## config.mk

```make
export PLATFORM = asap7
export DESIGN_NAME = mem_arbiter
export DESIGN_NICKNAME = d
export VERILOG_FILES = /design/src/rtl/mem_arb_pkg.sv /design/src/rtl/mem_arb_pick.sv /design/src/rtl/mem_arbiter.sv
export SDC_FILE = /design/constraint.sdc
export NUM_CORES = 1
export LEC_CHECK = 0
export BUFFER_PORTS_ARGS = -buffer_cell BUFx2_ASAP7_75t_R
export CAP_MARGIN = 5
export CORE_ASPECT_RATIO = 0.75
export CORE_MARGIN = 0.75
export CORE_UTILIZATION = 25
export CORNER = BC
export DETAILED_ROUTE_END_ITERATION = 10
export SLEW_MARGIN = 20
export SYNTH_ARGS = -nofsm -noshare
export SYNTH_HDL_FRONTEND = slang
export SYNTH_SLANG_ARGS = --single-unit
```

## constraint.sdc

```tcl
# times in ps, capacitances in fF
create_clock -name clk -period 280 [get_ports clk]
set_clock_uncertainty 20 [all_clocks]
set_input_delay 0 -clock clk [delete_from_list [all_inputs] [get_ports clk]]
set_output_delay 0 -clock clk [all_outputs]
set_load 1 [all_outputs]
```

## src/rtl/mem_arb_pkg.sv

```systemverilog
// mem_arb_pkg
// Shared types and defaults for the I/D main-memory arbiter.
//   state_e  : arbiter FSM states (IDLE, ACCESS, RESP)
//   owner_e  : which requester currently holds the memory (OWN_I, OWN_D)
//   ADDR_W_DEF / LINE_W_DEF : default word-address and line widths
//   LINE_OFS : word-offset bits dropped to form a line address
package mem_arb_pkg;

  localparam int ADDR_W_DEF = 16;
  localparam int LINE_W_DEF = 64;

  // A line holds 4 words, so the low 2 word-address bits select within it.
  localparam int LINE_OFS   = 2;

  typedef enum logic [1:0] {
    IDLE,
    ACCESS,
    RESP
  } state_e;

  typedef enum logic {
    OWN_I,
    OWN_D
  } owner_e;

endpackage

```

## src/rtl/mem_arb_pick.sv

```systemverilog
// mem_arb_pick
// Combinational grant selection for the memory arbiter.
// Ports:
//   i_req, d_req  : pending requests from the I- and D-side
//   starve_hit    : the D-side has won STARVE_MAX contests in a row
//   grant_valid   : some requester can be granted this cycle
//   grant_owner   : the requester that wins
module mem_arb_pick
  import mem_arb_pkg::*;
(
  input  logic   i_req,
  input  logic   d_req,
  input  logic   starve_hit,
  output logic   grant_valid,
  output owner_e grant_owner
);

  // D-side wins ties unless the I-side has been starved long enough.
  always_comb begin
    grant_valid = i_req | d_req;
    grant_owner = OWN_D;
    if (i_req && (!d_req || starve_hit)) begin
      grant_owner = OWN_I;
    end
  end

endmodule

```

## src/rtl/mem_arbiter.sv

```systemverilog
// mem_arbiter
// Shares one multi-cycle, line-wide main memory between the I-cache fill
// port and the D-cache fill/write-back port. One requester is served at a
// time; the D-side has priority, bounded so the I-side cannot starve.
// Ports:
//   clk, rst_n                      : clock, async active-low reset
//   i_req/i_addr/i_rdy/i_rd_data    : I-side line read handshake
//   d_req/d_we/d_addr/d_wr_data     : D-side line read / write-back request
//   d_rdy/d_rd_data                 : D-side completion pulse and line
//   mem_en/mem_we/mem_addr/
//   mem_wr_data                     : single-cycle command to memory
//   mem_rd_data/mem_rdy             : memory response
//   busy                            : a transaction is in flight
//   err                             : sticky memory timeout flag
module mem_arbiter
  import mem_arb_pkg::*;
#(
  parameter int ADDR_W     = ADDR_W_DEF,
  parameter int LINE_W     = LINE_W_DEF,
  parameter int STARVE_MAX = 4,
  parameter int TIMEOUT    = 64
) (
  input  logic                       clk,
  input  logic                       rst_n,
  input  logic                       i_req,
  input  logic [ADDR_W-1:0]          i_addr,
  output logic                       i_rdy,
  output logic [LINE_W-1:0]          i_rd_data,
  input  logic                       d_req,
  input  logic                       d_we,
  input  logic [ADDR_W-1:0]          d_addr,
  input  logic [LINE_W-1:0]          d_wr_data,
  output logic                       d_rdy,
  output logic [LINE_W-1:0]          d_rd_data,
  output logic                       mem_en,
  output logic                       mem_we,
  output logic [ADDR_W-LINE_OFS-1:0] mem_addr,
  output logic [LINE_W-1:0]          mem_wr_data,
  input  logic [LINE_W-1:0]          mem_rd_data,
  input  logic                       mem_rdy,
  output logic                       busy,
  output logic                       err
);

  localparam int SCNT_W = $clog2(STARVE_MAX + 1);
  localparam int TCNT_W = $clog2(TIMEOUT + 1);
  localparam int LADR_W = ADDR_W - LINE_OFS;

  state_e              state;
  state_e              state_nxt;
  owner_e              grant_owner;
  logic                grant_valid;
  logic                starve_hit;
  logic                take_grant;
  logic                timeout_hit;

  owner_e              lat_owner;
  logic                lat_we;
  logic [LADR_W-1:0]   lat_addr;
  logic [LINE_W-1:0]   lat_wdata;
  logic [LINE_W-1:0]   rd_buf;
  logic                cmd_first;
  logic [SCNT_W-1:0]   starve_cnt;
  logic [TCNT_W-1:0]   tcnt;
  logic                err_q;

  // Word-offset bits never reach memory; only whole lines move.
  logic                unused_addr_bits;
  assign unused_addr_bits = ^{i_addr[LINE_OFS-1:0], d_addr[LINE_OFS-1:0]};

  assign starve_hit = (starve_cnt == SCNT_W'(STARVE_MAX));

  mem_arb_pick u_pick (
    .i_req       (i_req),
    .d_req       (d_req),
    .starve_hit  (starve_hit),
    .grant_valid (grant_valid),
    .grant_owner (grant_owner)
  );

  always_ff @(posedge clk or negedge rst_n) begin
    if (!rst_n) begin
      state <= IDLE;
    end else begin
      state <= state_nxt;
    end
  end

  // Next state plus all externally visible strobes. Outputs depend only on
  // registered state, so they are glitch-free with respect to the inputs.
  always_comb begin
    state_nxt   = state;
    take_grant  = 1'b0;
    timeout_hit = 1'b0;
    mem_en      = 1'b0;
    i_rdy       = 1'b0;
    d_rdy       = 1'b0;
    busy        = (state != IDLE);
    case (state)
      IDLE: begin
        if (grant_valid) begin
          take_grant = 1'b1;
          state_nxt  = ACCESS;
        end
      end
      ACCESS: begin
        mem_en = cmd_first;
        if (mem_rdy) begin
          state_nxt = RESP;
        end else if (tcnt == TCNT_W'(TIMEOUT)) begin
          timeout_hit = 1'b1;
          state_nxt   = RESP;
        end
      end
      RESP: begin
        i_rdy     = (lat_owner == OWN_I);
        d_rdy     = (lat_owner == OWN_D);
        state_nxt = IDLE;
      end
      default: state_nxt = IDLE;
    endcase
  end

  // Grant latches, starvation/timeout counters and the response buffer.
  // Everything the memory sees is taken from the latches, so requester
  // inputs may change freely once the grant has been taken.
  always_ff @(posedge clk or negedge rst_n) begin
    if (!rst_n) begin
      lat_owner  <= OWN_I;
      lat_we     <= 1'b0;
      lat_addr   <= '0;
      lat_wdata  <= '0;
      rd_buf     <= '0;
      cmd_first  <= 1'b0;
      starve_cnt <= '0;
      tcnt       <= '0;
      err_q      <= 1'b0;
    end else if (take_grant) begin
      lat_owner <= grant_owner;
      cmd_first <= 1'b1;
      tcnt      <= '0;
      if (grant_owner == OWN_D) begin
        lat_we    <= d_we;
        lat_addr  <= d_addr[ADDR_W-1:LINE_OFS];
        lat_wdata <= d_wr_data;
      end else begin
        lat_we    <= 1'b0;
        lat_addr  <= i_addr[ADDR_W-1:LINE_OFS];
        lat_wdata <= '0;
      end
      // Only a D win over a waiting I-side counts toward starvation.
      if ((grant_owner == OWN_I) || !i_req) begin
        starve_cnt <= '0;
      end else if (!starve_hit) begin
        starve_cnt <= starve_cnt + SCNT_W'(1);
      end
    end else if (state == ACCESS) begin
      cmd_first <= 1'b0;
      if (mem_rdy) begin
        rd_buf <= mem_rd_data;
      end else if (timeout_hit) begin
        rd_buf <= '0;
        err_q  <= 1'b1;
      end else begin
        tcnt <= tcnt + TCNT_W'(1);
      end
    end
  end

  assign mem_we      = lat_we;
  assign mem_addr    = lat_addr;
  assign mem_wr_data = lat_wdata;
  assign i_rd_data   = rd_buf;
  assign d_rd_data   = rd_buf;
  assign err         = err_q;

endmodule
```

Word-level counts from Yosys, hierarchy flattened
Index checks and enable logic that the tools add are counted.
{"block": "totals", "ram_bits": 0, "memories": 0, "regBits": 158, "rom_bits": 0, "elab_cells": 65, "inputBits": 166, "latch_bits": 0}
{"block": "op_classes", "n_bitwise": 4, "div_mod_pow": 0, "n_eq_ne": 9, "n_reduce_logical": 14, "muxes": 26, "multipliers": 0, "shifts": 0, "addsub": 2, "order_cmp": 0}
{"op": "64-bit two-way mux", "n": 3}
{"op": "7-bit two-way mux", "n": 4}
{"op": "14-bit two-way mux", "n": 1}
{"op": "1-bit two-way mux", "n": 12}
{"op": "7-bit by 1-bit adder with 7-bit output, second input constant", "n": 1}
{"op": "7-bit equality test, second input constant", "n": 1}
{"op": "2-bit two-way mux", "n": 3}
{"op": "3-bit two-way mux", "n": 2}
{"op": "3-bit AND reduction", "n": 2}
{"op": "2-bit nonzero test", "n": 3}
{"op": "2-bit by 1-bit inequality test with 1-bit output, second input constant", "n": 2}
{"op": "2-bit inequality test, second input constant", "n": 2}
{"op": "2-bit one-hot mux with 2 select lines", "n": 1}
{"op": "2-bit AND reduction", "n": 2}
{"op": "4-bit AND reduction", "n": 1}
{"op": "3-bit by 1-bit adder with 3-bit output, second input constant", "n": 1}
{"op": "3-bit equality test, second input constant", "n": 1}
{"op": "3-bit inequality test, second input constant", "n": 1}
{"op": "1-bit NOT", "n": 3}
{"op": "2-bit by 1-bit equality test with 1-bit output, second input constant", "n": 1}
{"op": "2-bit equality test, second input constant", "n": 1}
{"op": "1-bit zero test", "n": 2}
{"op": "2-bit zero test", "n": 1}
{"op": "1-bit logical OR", "n": 2}
{"op": "other kinds (2)", "n": 2}

Depth between registers and ports, before layout
Gate-level depths: netlist of run 1.
{"block": "depth", "depth_word": 8, "mapped_depth": 7, "mapped_depth_nobuf": 4}

By module
Synthesis of run 1 repeated with hierarchy kept, for this count alone.
{"block": "unflattened", "cells_unflattened": 797, "hier_area_um2": 109.292}
{"module": "mem_arbiter", "cells_per_inst": 794, "area_each_um2": 109.029, "n_inst": 1, "seq_area_each_um2": 59.895}
{"module": "mem_arb_pick", "cells_per_inst": 3, "area_each_um2": 0.262, "n_inst": 1, "seq_area_each_um2": 0.000}

Worst setup path before layout of run 1
No wires, ideal clock.
{"block": "synth_path", "path_kind": "register to register", "startpoint": "register state[1]", "endpoint": "register lat_wdata[0], in the netlist mem_wr_data[0]", "setup_ps": 15.4, "t_arrival_ps": 160.0, "setup_slack_ps": 84.6, "required_ps": 244.6, "stages_incl_launch_ff": 7, "cell_sequence": "DFFASRHQNx1 AND2x2 OA21x2 BUFx3 BUFx3 BUFx4f OAI22x1"}
{"block": "synth_via", "elab_chain_len": 2}
{"item": "start, declared", "line": "mem_arbiter.sv:49", "source": "state_e state;"}
{"item": "start signal, assigned", "line": "mem_arbiter.sv:85", "source": "state <= state_nxt;"}
{"item": "2-bit zero test", "line": "mem_arbiter.sv:99", "source": "case (state)"}
{"item": "1-bit two-way mux", "line": "mem_arbiter.sv:99"}
{"item": "end signal, assigned", "line": "mem_arbiter.sv:145", "source": "lat_wdata <= d_wr_data;"}
{"item": "end, declared", "line": "mem_arbiter.sv:60", "source": "logic [LINE_W-1:0] lat_wdata;"}
Every way passes these cells.
A chain may end at the register's enable or synchronous reset.

Worst setup path after layout of run 1
{"block": "layout_path", "startpoint": "register state[1]", "endpoint": "register lat_addr[7], in the netlist mem_addr[7]"}
{"block": "layout_via", "elab_chain_len": 2}
{"item": "2-bit zero test", "line": "mem_arbiter.sv:99"}
{"item": "1-bit two-way mux", "line": "mem_arbiter.sv:99"}
{"item": "end signal, assigned", "line": "mem_arbiter.sv:144", "source": "lat_addr <= d_addr[ADDR_W-1:LINE_OFS];"}
{"item": "end signal, assigned", "line": "mem_arbiter.sv:148", "source": "lat_addr <= i_addr[ADDR_W-1:LINE_OFS];"}
{"item": "end, declared", "line": "mem_arbiter.sv:59", "source": "logic [LADR_W-1:0] lat_addr;"}
Every way passes these cells.

==> results of run 1 <==
layer usage:
layer  vias up  part of all wire  global-route usage
M7           -            0.0014                   0
M6           2                 0                   0
M5           2             0.061              0.0323
M4         299             0.094              0.0309
M3         772              0.50               0.145
M2        6319              0.35               0.156
M1        4560                 -                   -
cell families after synthesis:
group / share of synthesized area
buf+inv: 0.146
compound gates: 0.194
simple gates: 0.136
flops: 0.519
xor+xnor: 0.00417
other cells: 0.000379
registers in the layout (all words and copies together) (netlist names):
signal / flops
d_rd_data: 64
lat_owner: 1
mem_addr: 14
cmd_first: 1
state: 2
err: 1
tcnt: 7
mem_we: 1
starve_cnt: 3
mem_wr_data: 64
worst max-delay path, cell delays in order (launching register included):
cell and delay [ps]:
DFFASRHQNx1 50, AND2x2 28, OA21x2 24, BUFx3 32, OA21x2 24, BUFx2 14
AOI22x1 9, BUFx2 16, BUFx2 12
cell type report:
type	count	area, µm²	share of cell area
clock buffer	23	6.11	0.0306
timing repair buffer	1031	75.9	0.380
multi-input combinational	367	38.6	0.193
sequential	158	59.9	0.300
inverter	170	7.44	0.0373
clock inverter	8	0.700	0.00351
tap	136	3.97	0.0199
tie	158	6.91	0.0346
synthesized netlist by cell type:
library cell	instances	area [µm²]
AND2x2	5	0.437
BUFx2	93	6.78
AO31x2	1	0.233
AO21x2	46	4.69
DFFASRHQNx1	158	59.9
AOI21x1	1	0.117
AND4x2	1	0.117
AND4x1	3	0.306
XOR2x2	2	0.321
AOI22x1	14	2.04
NAND2x1	83	7.26
BUFx4f	5	0.583
XNOR2x2	1	0.160
BUFx3	14	1.22
OR5x1	4	0.467
AO21x1	36	3.15
AO32x1	2	0.233
BUFx6f	6	0.875
OR4x1	4	0.408
OA31x2	1	0.219
OAI22x1	65	9.48
TIEHIx1	1	0.0437
AND3x1	75	6.56
OR3x1	2	0.175
INVx1	170	7.44
OA21x2	16	1.63
OAI21x1	5	0.583
path summary, 6_finish.rpt:
| path | startpoint | endpoint | slack [ps] | depth (start not counted) |
|---|---|---|---|---|
| max in group asynchronous | rst_n | d_rd_data[19] | 128 | 8 |
| min in group asynchronous | rst_n | mem_wr_data[3] | 3 | 7 |
| min reg2reg | cmd_first | cmd_first | 18 | 1 |
| max | state[1] | mem_addr[7] | 22 | 8 |
| max reg2reg | state[1] | mem_addr[7] | 22 | 8 |
| min | i_addr[14] | mem_addr[12] | -43 | 5 |
per-stage QoR:
stage,hold slack (ps),total power (W),area [µm²],worst slack (ps)
3_5_place_dp,-2.88,0.00372,147,58.0
6_report,-42.7,0.00548,200,22.2
2_1_floorplan,-36.9,0.00310,122,84.6
3_3_place_gp,-3.17,0.00371,147,61.3
5_1_grt,-44.2,0.00569,200,16.1
4_1_cts,-63.9,0.00510,175,34.4
layout by cell type (no fill, tap or decap):
master,netlist,layout
INVx5,0,1
BUFx6f,6,6
AND4x2,1,1
AO31x2,1,1
BUFx3,14,21
BUFx12,0,1
INVx3,0,1
AOI22x1,14,14
AND3x1,75,75
OR5x1,4,4
OR4x1,4,4
AND4x1,3,3
BUFx2,93,1007
AO21x2,46,46
OA21x2,16,16
OR3x1,2,2
BUFx8,0,3
OAI21x1,5,5
DFFASRHQNx1,158,158
OAI22x1,65,65
OA31x2,1,1
XNOR2x2,1,1
XOR2x2,2,2
NAND2x1,83,83
AO21x1,36,36
TIEHIx1,1,158
BUFx16f,0,16
AND2x2,5,5
INVx4,0,6
INVx1,170,170
AOI21x1,1,1
AO32x1,2,2
what timing repair did:
item	CTS	global route
gates resized for setup	0	0
hold buffers	289	343
hold endpoints to repair	316	158
power groups by stage:
| stage | registers, W | clock network (W) | logic, W |
|---|---|---|---|
| global route | 0.00161 | 0.00107 | 0.00300 |
| floorplan | 0.00158 | 0 | 0.00153 |
| detailed placement | 0.00160 | 0 | 0.00212 |
| CTS | 0.00159 | 0.00104 | 0.00247 |
| global placement | 0.00160 | 0 | 0.00211 |
| finish | 0.00159 | 0.00102 | 0.00287 |
==> qor.yml, run 1 <==
status:
  status: "finished with violations"
  violations: "hold timing"
global_routing:
  grt_max_degree: 51
  grt_remaining_overflow: 0
  grt_pass1_wl_um: 5040
  track_usage: 0.0740
  grt_pass1_vias: 10300
synthesis:
  ys_ff_latch: 158
  synth-warning-count: 1
  synth_cell_type_count: 27
  yosysSeqAreaShare: 0.519
  avgSynthCellArea_um2: 0.142
  synthCells: 814
  mappedNetlistArea_um2: 115
clock_network:
  cts_setup_buffers: 0
  clock_latency_ps: 62
  clockRootBuffer: "BUFx8"
  htreeDepth: 4
  cts-buffers-inserted: 17
  cts_buffer_depth: 2
  path_clk_slew_ps: 11
  cts.sinks: 158
  tritoncts: "done"
worst_setup_path:
  cp_max_fo: 23
  required_ps: 305
  cp_data_arrival_time_ps: 283
  end_kind: "flip-flop"
  crit_type: "reg -> reg"
  cp-start-kind: "flip-flop"
sta:
  clock.fmax_ghz: 3.88
  hold_ws_ps: -42.7
  drv_slew: 0
  worstMarginPinSlew_ps: 147
  hold_viol_final: 135
  finalSetupViolCount: 0
  finalCriticalPeriod_ps: 258
  finalCritPeriodShare: 0.921
  rsz0062_at_grt: "false"
  fin_setup_tns_ps: 0
  slew_headroom: 0.541
floorplan:
  fp-row-count: 68
  fp.coreArea_um2: 455
  die_h_um: 20.1
  start_util: 0.254
  ios: 378
  die_width_um: 26.3
  die_area_um2: 529
final_layout:
  stdcell_count: 2051
  areaGrowthSynthToFinish_pct: 72.8
  layout.nets: 2069
  num_antenna_cells: 0
  drive_above_1_share: 0.593
  final_util: 0.438
  nFillCells: 2151
power_and_ir_drop:
  p_sw_w: 0.00191
  cellPowerDensity_mw_per_mm2: 27500
  pwr-share-clk: 0.187
  internal_power_w: 0.00357
  switching_share: 0.349
  power.leakage_nw: 99.8
  combPwrFrac: 0.523
  sequentialPowerShare: 0.290
  ir_drop_v: 0.00791
placed_design:
  dp_cells: 1388
  port_buffers: 373
  gp_congestion: 0.547
  hpwl_um: 2230
routing:
  postRouteAntennaNets: 0
  drc: 0
  wirelength_um: 3550
  first_pass_iters: 4
  viasPerCell: 5.83
  vias: 12000
  drtIter0Drc: 252
  wire_per_inst_um: 1.73
  dr_wl_m4_um: 334
  wl_m2_um: 1230
  wl_m3_um: 1760
worst_hold_path:
  worstHoldPathType: "in -> reg"
job:
  maxCapViolCount: 0
(Power assumes the default switching activity.)
==> run 2: changes to the inputs <==
Settings changed: CORE_ASPECT_RATIO 0.75 to 1.1, SYNTH_HIERARCHICAL from default to 1, SYNTH_MINIMUM_KEEP_SIZE from default to 0.
==> qor.yml, run 2 <==
status:
  status: "finished with violations"  # unchanged
  violations: "hold timing"  # unchanged
worst_setup_path:
  crit_path_frequent_cell: "BUFx2"  # unchanged
  startpoint: "state[1]"  # unchanged
  critPathMaxStageDelay_ps: 65  # was 50 ps
  crit_type: "reg -> reg"  # unchanged
  cp_top_family: "simple AND/OR/NAND/NOR gates"  # was buffers and inverters
  worst-path-buf-inv: 3  # was 4
  cp_max_fo: 35  # was 23
  slowest_stage: "AND3x2"  # was DFFASRHQNx1
  cp-start-kind: "flip-flop"  # unchanged
  required_ps: 305  # about the same
  end_kind: "flip-flop"  # unchanged
  r2r_slack_ps: 10  # was 22 ps
  r2r_start: "state[1]"  # unchanged
  cp_data_arrival_time_ps: 295  # was 283 ps
  rr_worst_depth: 6  # was 8
  worstPathCellList: "AND3x2, BUFx3, AND3x1, BUFx2, AO21x1, BUFx2"  # was AND2x2, OA21x2, BUFx3, OA21x2, BUFx2, AOI22x1, BUFx2, BUFx2
  r2r-end: "mem_we"  # was mem_addr[7]
routing:
  wire_per_inst_um: 1.73  # unchanged
  viasPerCell: 5.69  # was 5.83
  wl_m3_um: 1800  # was 1760 µm
  wirelength_um: 3550  # unchanged
  vias: 11700  # was 12000
  postRouteAntennaNets: 0  # unchanged
  dr_wl_m4_um: 442  # was 334 µm
  wl_m2_um: 1150  # was 1230 µm
  drtIter0Drc: 214  # was 252
  drc: 0  # unchanged
  first_pass_iters: 4  # unchanged
floorplan:
  die_h_um: 23.4  # was 20.1 µm
  die_width_um: 21.4  # was 26.3 µm
  die_area_um2: 502  # was 529 µm²
  fp.coreArea_um2: 430  # was 455 µm²
  fp-row-count: 80  # was 68
  start_util: 0.254  # about the same
  ios: 378  # unchanged
clock_network:
  clock_latency_ps: 60  # was 62 ps
  path_clk_slew_ps: 13  # was 11 ps
  cts_setup_buffers: 0  # unchanged
  ctsResizeCount: 0  # unchanged
  clockRootBuffer: "BUFx8"  # unchanged
  htreeDepth: 4  # unchanged
  tritoncts: "done"  # unchanged
  cts-buffers-inserted: 17  # unchanged
  cts_buffer_depth: 2  # unchanged
  cts.sinks: 158  # unchanged
worst_hold_path:
  worstHoldPathType: "in -> reg"  # unchanged
  min-delay-start: "i_addr[9]"  # was i_addr[14]
  hold_depth: 4  # was 5
  holdPathEnd: "mem_addr[7]"  # was mem_addr[12]
synthesis:
  ys_async_sr_fraction: 1.00  # unchanged
  yosysSeqAreaShare: 0.548  # was 0.519
  synthFlopType: "DFFASRHQNx1"  # unchanged
  synth_common_cells: "INVx1 (164), DFFASRHQNx1 (158), AND3x1 (138)"  # was INVx1 (170), DFFASRHQNx1 (158), BUFx2 (93)
  avgSynthCellArea_um2: 0.137  # was 0.142 µm²
  yosysMostFrequentCell: "INVx1"  # unchanged
  synth_area_leader_cell: "DFFASRHQNx1"  # unchanged
  yosys-top-cells-area: "DFFASRHQNx1 (55%), AND3x1 (11%), AO21x1 (7.5%)"  # was DFFASRHQNx1 (52%), OAI22x1 (8.2%), INVx1 (6.4%)
  ys_ff_latch: 158  # unchanged
  synth-warning-count: 33  # was 1
  synth_cell_type_count: 24  # was 27
  synthCells: 797  # was 814
  yosysTopAreaCellShare: 0.548  # was 0.519
  mappedNetlistArea_um2: 109  # was 115 µm²
final_layout:
  multi_input_area_um2: 33.2  # was 38.6 µm²
  drive_above_1_share: 0.593  # about the same
  final_common_cell: "BUFx2"  # unchanged
  layout.nets: 2044  # was 2069
  register_area_um2: 59.9  # unchanged
  final_util: 0.454  # was 0.438
  stdcell_count: 2051  # unchanged
  final_cell_mix: "BUFx2 (1000), INVx1 (164), DFFASRHQNx1 (158), TIEHIx1 (158), AND3x1 (137)"  # was BUFx2 (1007), INVx1 (170), DFFASRHQNx1 (158), TIEHIx1 (158), NAND2x1 (83)
  num_antenna_cells: 0  # unchanged
  areaGrowthSynthToFinish_pct: 78.7  # was 72.8%
  nFillCells: 1863  # was 2151
global_routing:
  grt_remaining_overflow: 0  # unchanged
  grt_pass1_vias: 9652  # was 10300
  track_usage: 0.0737  # was 0.0740
  grt_max_degree: 48  # was 51
  grt_pass1_wl_um: 4780  # was 5040 µm
sta:
  fin_setup_tns_ps: 0  # unchanged
  hold_viol_final: 122  # was 135
  setup_slack_ps: 9.51  # was 22.2 ps
  drv_slew: 0  # unchanged
  finalCritPeriodShare: 0.966  # was 0.921
  rsz0062_at_grt: "false"  # unchanged
  clock.fmax_ghz: 3.70  # was 3.88 GHz
  worstMarginPinSlew_ps: 184  # was 147 ps
  slew_headroom: 0.426  # was 0.541
  hold_ws_ps: -56.0  # was -42.7 ps
  finalCriticalPeriod_ps: 270  # was 258 ps
  finalSetupViolCount: 0  # unchanged
placed_design:
  hpwl_um: 2050  # was 2230 µm
  gp_congestion: 0.533  # was 0.547
  dp_cells: 1391  # was 1388
  post-place-ws_ps: 49.4  # was 58.0 ps
  port_buffers: 373  # unchanged
power_and_ir_drop:
  cellPowerDensity_mw_per_mm2: 27300  # was 27500 mW/mm²
  power_w: 0.00532  # was 0.00548 W
  ir_drop_v: 0.00912  # was 0.00791 V
  power.leakage_nw: 97.3  # was 99.8 nW
job:
  maxCapViolCount: 0  # unchanged
==> run 2: changes by cell type after synthesis, moves of 18 or more <==
cell | before | now
OAI22x1 | 65 | 0
AO21x1 | 36 | 94
NAND2x1 | 83 | 22
BUFx2 | 93 | 111
AND3x1 | 75 | 138
==> run 2: how the worst max path moves through the flow <==
stage                       to  slack (ps)  depth (start not counted)
2_1_floorplan     mem_addr[10]          66                          7
3_3_place_gp   mem_wr_data[25]          52                          4
3_5_place_dp   mem_wr_data[26]          49                          4
4_1_cts        mem_wr_data[21]          21                          6
5_1_grt          d_rd_data[34]           6                          7
6_report                mem_we          10                          6
==> run 2: what timing repair did <==
item / in CTS / in global routing
hold buffers: 285 / 343
setup endpoints to repair: 0 / 0
endpoints found under the hold margin: 312 / 154
==> run 2: worst reg2reg max path: cells and delay by family (launching register included) <==
kind                   cells  stage delay [ps]
AND/OR/NAND/NOR            2               90
buffers and inverters      3               75
AO/OA/AOI/OAI              1               11
flip-flops                 1               59
==> run 2: layer usage <==
layer  vias up  track usage  share of wire
M7           -            0              0
M3         878        0.148           0.51
M2        6128        0.152           0.32
M4         182       0.0345           0.12
M5           2       0.0274          0.043
M6           0            0              0
M1        4473            -              -
==> run 2: per-stage QoR <==
stage | hold WS, ps | cell area [µm²]
final | -56.0 | 195
after global routing | -58.5 | 195
after CTS | -62.6 | 170
after detailed placement | -0.623 | 141
after global placement | -0.776 | 141
after floorplan | -36.9 | 116
==> run 2: cell families (layout without fill, tap and decap cells) <==
group,Yosys count,after routing,share of synthesized area
flip-flops,158,158,0.548
AO/OA/AOI/OAI,171,171,0.152
XOR/XNOR,2,2,0.00293
AND/OR/NAND/NOR,183,183,0.148
buffers and inverters,282,1219,0.148
other,1,158,0.000400
==> run 2: layout make-up <==
type,count,share of cell area
Clock inverter,14,0.0139
Tie cell,158,0.0354
Timing Repair Buffer,1022,0.385
Sequential cell,158,0.307
Tap cell,160,0.0239
Multi-Input combinational cell,356,0.170
Clock buffer,18,0.0281
Inverter,165,0.0370
==> run 2: power by group <==
group          internal (W)  switching (W)  leakage [nW]
logic               0.00154        0.00122          72.7
clock network      0.000602       0.000436          6.73
registers           0.00136       0.000162          17.9
total               0.00350        0.00182          97.3
==> run 3: changes to the inputs <==
Clock period 280 ps to 290 ps, I/O delays scaled along.
==> qor.yml, run 3 (same netlist as run 2, synthesis figures left out) <==
global_routing:
  grt_pass1_vias: 9782  # was 9652
  track_usage: 0.0736  # was 0.0737
  grt_remaining_overflow: 0  # unchanged
  grt_max_degree: 54  # was 48
  grt_pass1_wl_um: 4780  # unchanged
final_layout:
  design_area_um2: 195  # about the same
  drive_above_1_share: 0.593  # about the same
  multi_input_area_um2: 33.2  # unchanged
  nFillCells: 1884  # was 1863
  register_area_um2: 59.9  # unchanged
  final_cell_mix: "BUFx2 (1004), INVx1 (164), DFFASRHQNx1 (158), TIEHIx1 (158), AND3x1 (137)"  # was BUFx2 (1000), INVx1 (164), DFFASRHQNx1 (158), TIEHIx1 (158), AND3x1 (137)
  areaGrowthSynthToFinish_pct: 78.3  # was 78.7%
  layout.nets: 2045  # was 2044
  final_common_cell: "BUFx2"  # unchanged
  stdcell_count: 2052  # was 2051
  num_antenna_cells: 0  # unchanged
worst_setup_path:
  crit_path_frequent_cell: "BUFx2"  # unchanged
  cp_top_family: "simple AND/OR/NAND/NOR gates"  # unchanged
  crit_type: "reg -> reg"  # unchanged
  critPathMaxStageDelay_ps: 62  # was 65 ps
  worstPathCellList: "AND3x2, BUFx6f, AND3x1, BUFx2, AO21x1, BUFx2"  # was AND3x2, BUFx3, AND3x1, BUFx2, AO21x1, BUFx2
  end_kind: "flip-flop"  # unchanged
  cp-start-kind: "flip-flop"  # unchanged
  cp_max_fo: 29  # was 35
  cp_data_arrival_time_ps: 289  # was 295 ps
  worst-path-buf-inv: 3  # unchanged
  slowest_stage: "AND3x2"  # unchanged
  required_ps: 315  # was 305 ps
placed_design:
  gp_congestion: 0.535  # was 0.533
  dp_cells: 1389  # was 1391
  place_area_um2: 141  # about the same
  port_buffers: 373  # unchanged
  hpwl_um: 2040  # was 2050 µm
sta:
  drv_slew: 0  # unchanged
  rsz0062_at_grt: "false"  # unchanged
  hold_ws_ps: -53.9  # was -56.0 ps
  finalCriticalPeriod_ps: 264  # was 270 ps
  finalSetupViolCount: 0  # unchanged
  clock.fmax_ghz: 3.79  # was 3.70 GHz
  slew_headroom: 0.449  # was 0.426
  hold_viol_final: 120  # was 122
  worstMarginPinSlew_ps: 176  # was 184 ps
  fin_setup_tns_ps: 0  # unchanged
  finalCritPeriodShare: 0.909  # was 0.966
clock_network:
  ctsResizeCount: 0  # unchanged
  clockRootBuffer: "BUFx8"  # unchanged
  cts.sinks: 158  # unchanged
  path_clk_slew_ps: 12  # was 13 ps
  cts-buffers-inserted: 17  # unchanged
  cts_setup_buffers: 0  # unchanged
  cts_buffer_depth: 2  # unchanged
  tritoncts: "done"  # unchanged
  htreeDepth: 4  # unchanged
  clock_latency_ps: 59  # was 60 ps
status:
  status: "finished with violations"  # unchanged
  violations: "hold timing"  # unchanged
floorplan:
  fp-row-count: 80  # unchanged
  ios: 378  # unchanged
  die_h_um: 23.4  # unchanged
  die_width_um: 21.4  # unchanged
  fp.coreArea_um2: 430  # unchanged
  start_util: 0.254  # unchanged
  die_area_um2: 502  # unchanged
worst_hold_path:
  worstHoldPathType: "in -> reg"  # unchanged
routing:
  vias: 11800  # was 11700
  first_pass_iters: 4  # unchanged
  postRouteAntennaNets: 0  # unchanged
  dr_wl_m4_um: 446  # was 442 µm
  drtIter0Drc: 204  # was 214
  wirelength_um: 3490  # was 3550 µm
  wire_per_inst_um: 1.70  # was 1.73 µm
  viasPerCell: 5.76  # was 5.69
  drc: 0  # unchanged
  wl_m2_um: 1170  # was 1150 µm
  wl_m3_um: 1720  # was 1800 µm
power_and_ir_drop:
  power.leakage_nw: 97.7  # was 97.3 nW
  cellPowerDensity_mw_per_mm2: 26600  # was 27300 mW/mm²
  ir_drop_v: 0.00891  # was 0.00912 V
job:
  maxCapViolCount: 0  # unchanged
[run 3: changes by cell type in the layout (fill, tap and decap cells not counted), sizes merged]
cell / before / now
CKINVDC: 6 / 1
BUF: 1040 / 1046
[run 3: worst min-delay path, delay by kind of cell]
kind | cells | cell delay [ps]
AOI/OAI and AO/OA | 2 | 22
buffers and inverters | 1 | 11
and+or+nand+nor | 1 | 5
[run 3: path summary, 6_finish.rpt]
path	startpoint	end	slack [ps]	cells after the start
setup / recovery	state[1]	mem_wr_data[20]	26	6
hold / removal	d_addr[11]	mem_addr[9]	-54	4
setup reg to reg	state[1]	mem_wr_data[20]	26	6
hold reg to reg	starve_cnt[2]	starve_cnt[2]	19	1
max in group asynchronous	rst_n	mem_wr_data[15]	167	8
min in group asynchronous	rst_n	mem_wr_data[50]	5	7
[run 3: through the flow]
step                      hold slack [ps]  utilization  worst slack (ps)  power, W
after floorplan                     -36.9            -              76.3   0.00287
after global routing                -57.9        0.453              18.3   0.00536
after CTS                           -62.3        0.395              36.1   0.00485
after global placement               1.33        0.328              58.0   0.00346
after detailed placement             1.56        0.328              55.7   0.00347
final                               -53.9        0.453              26.4   0.00518
[run 3: final cells by class]
class	instances	share of cell area
Timing Repair Buffer	1023	0.387
Clock inverter	9	0.00546
Inverter	165	0.0371
Tie cell	158	0.0355
Tap cell	160	0.0239
Clock buffer	23	0.0333
Sequential cell	158	0.307
Multi-Input combinational cell	356	0.170
[run 3: per-layer routing]
metal | track usage | up-vias | part of all wire
M7 | 0 | - | 0
M3 | 0.147 | 911 | 0.49
M1 | - | 4475 | -
M4 | 0.0327 | 170 | 0.13
M5 | 0.0281 | 0 | 0.044
M6 | 0 | 0 | 0
M2 | 0.155 | 6257 | 0.33
[run 3: what timing repair did]
action / in CTS / in global routing
hold endpoints to repair: 280 / 153
endpoints found under the setup margin: 0 / 0
hold buffers: 288 / 343
[run 3: power by group]
group	internal, W	switching, W
Combinational	0.00148	0.00117
Clock	0.000660	0.000389
Sequential	0.00132	0.000154
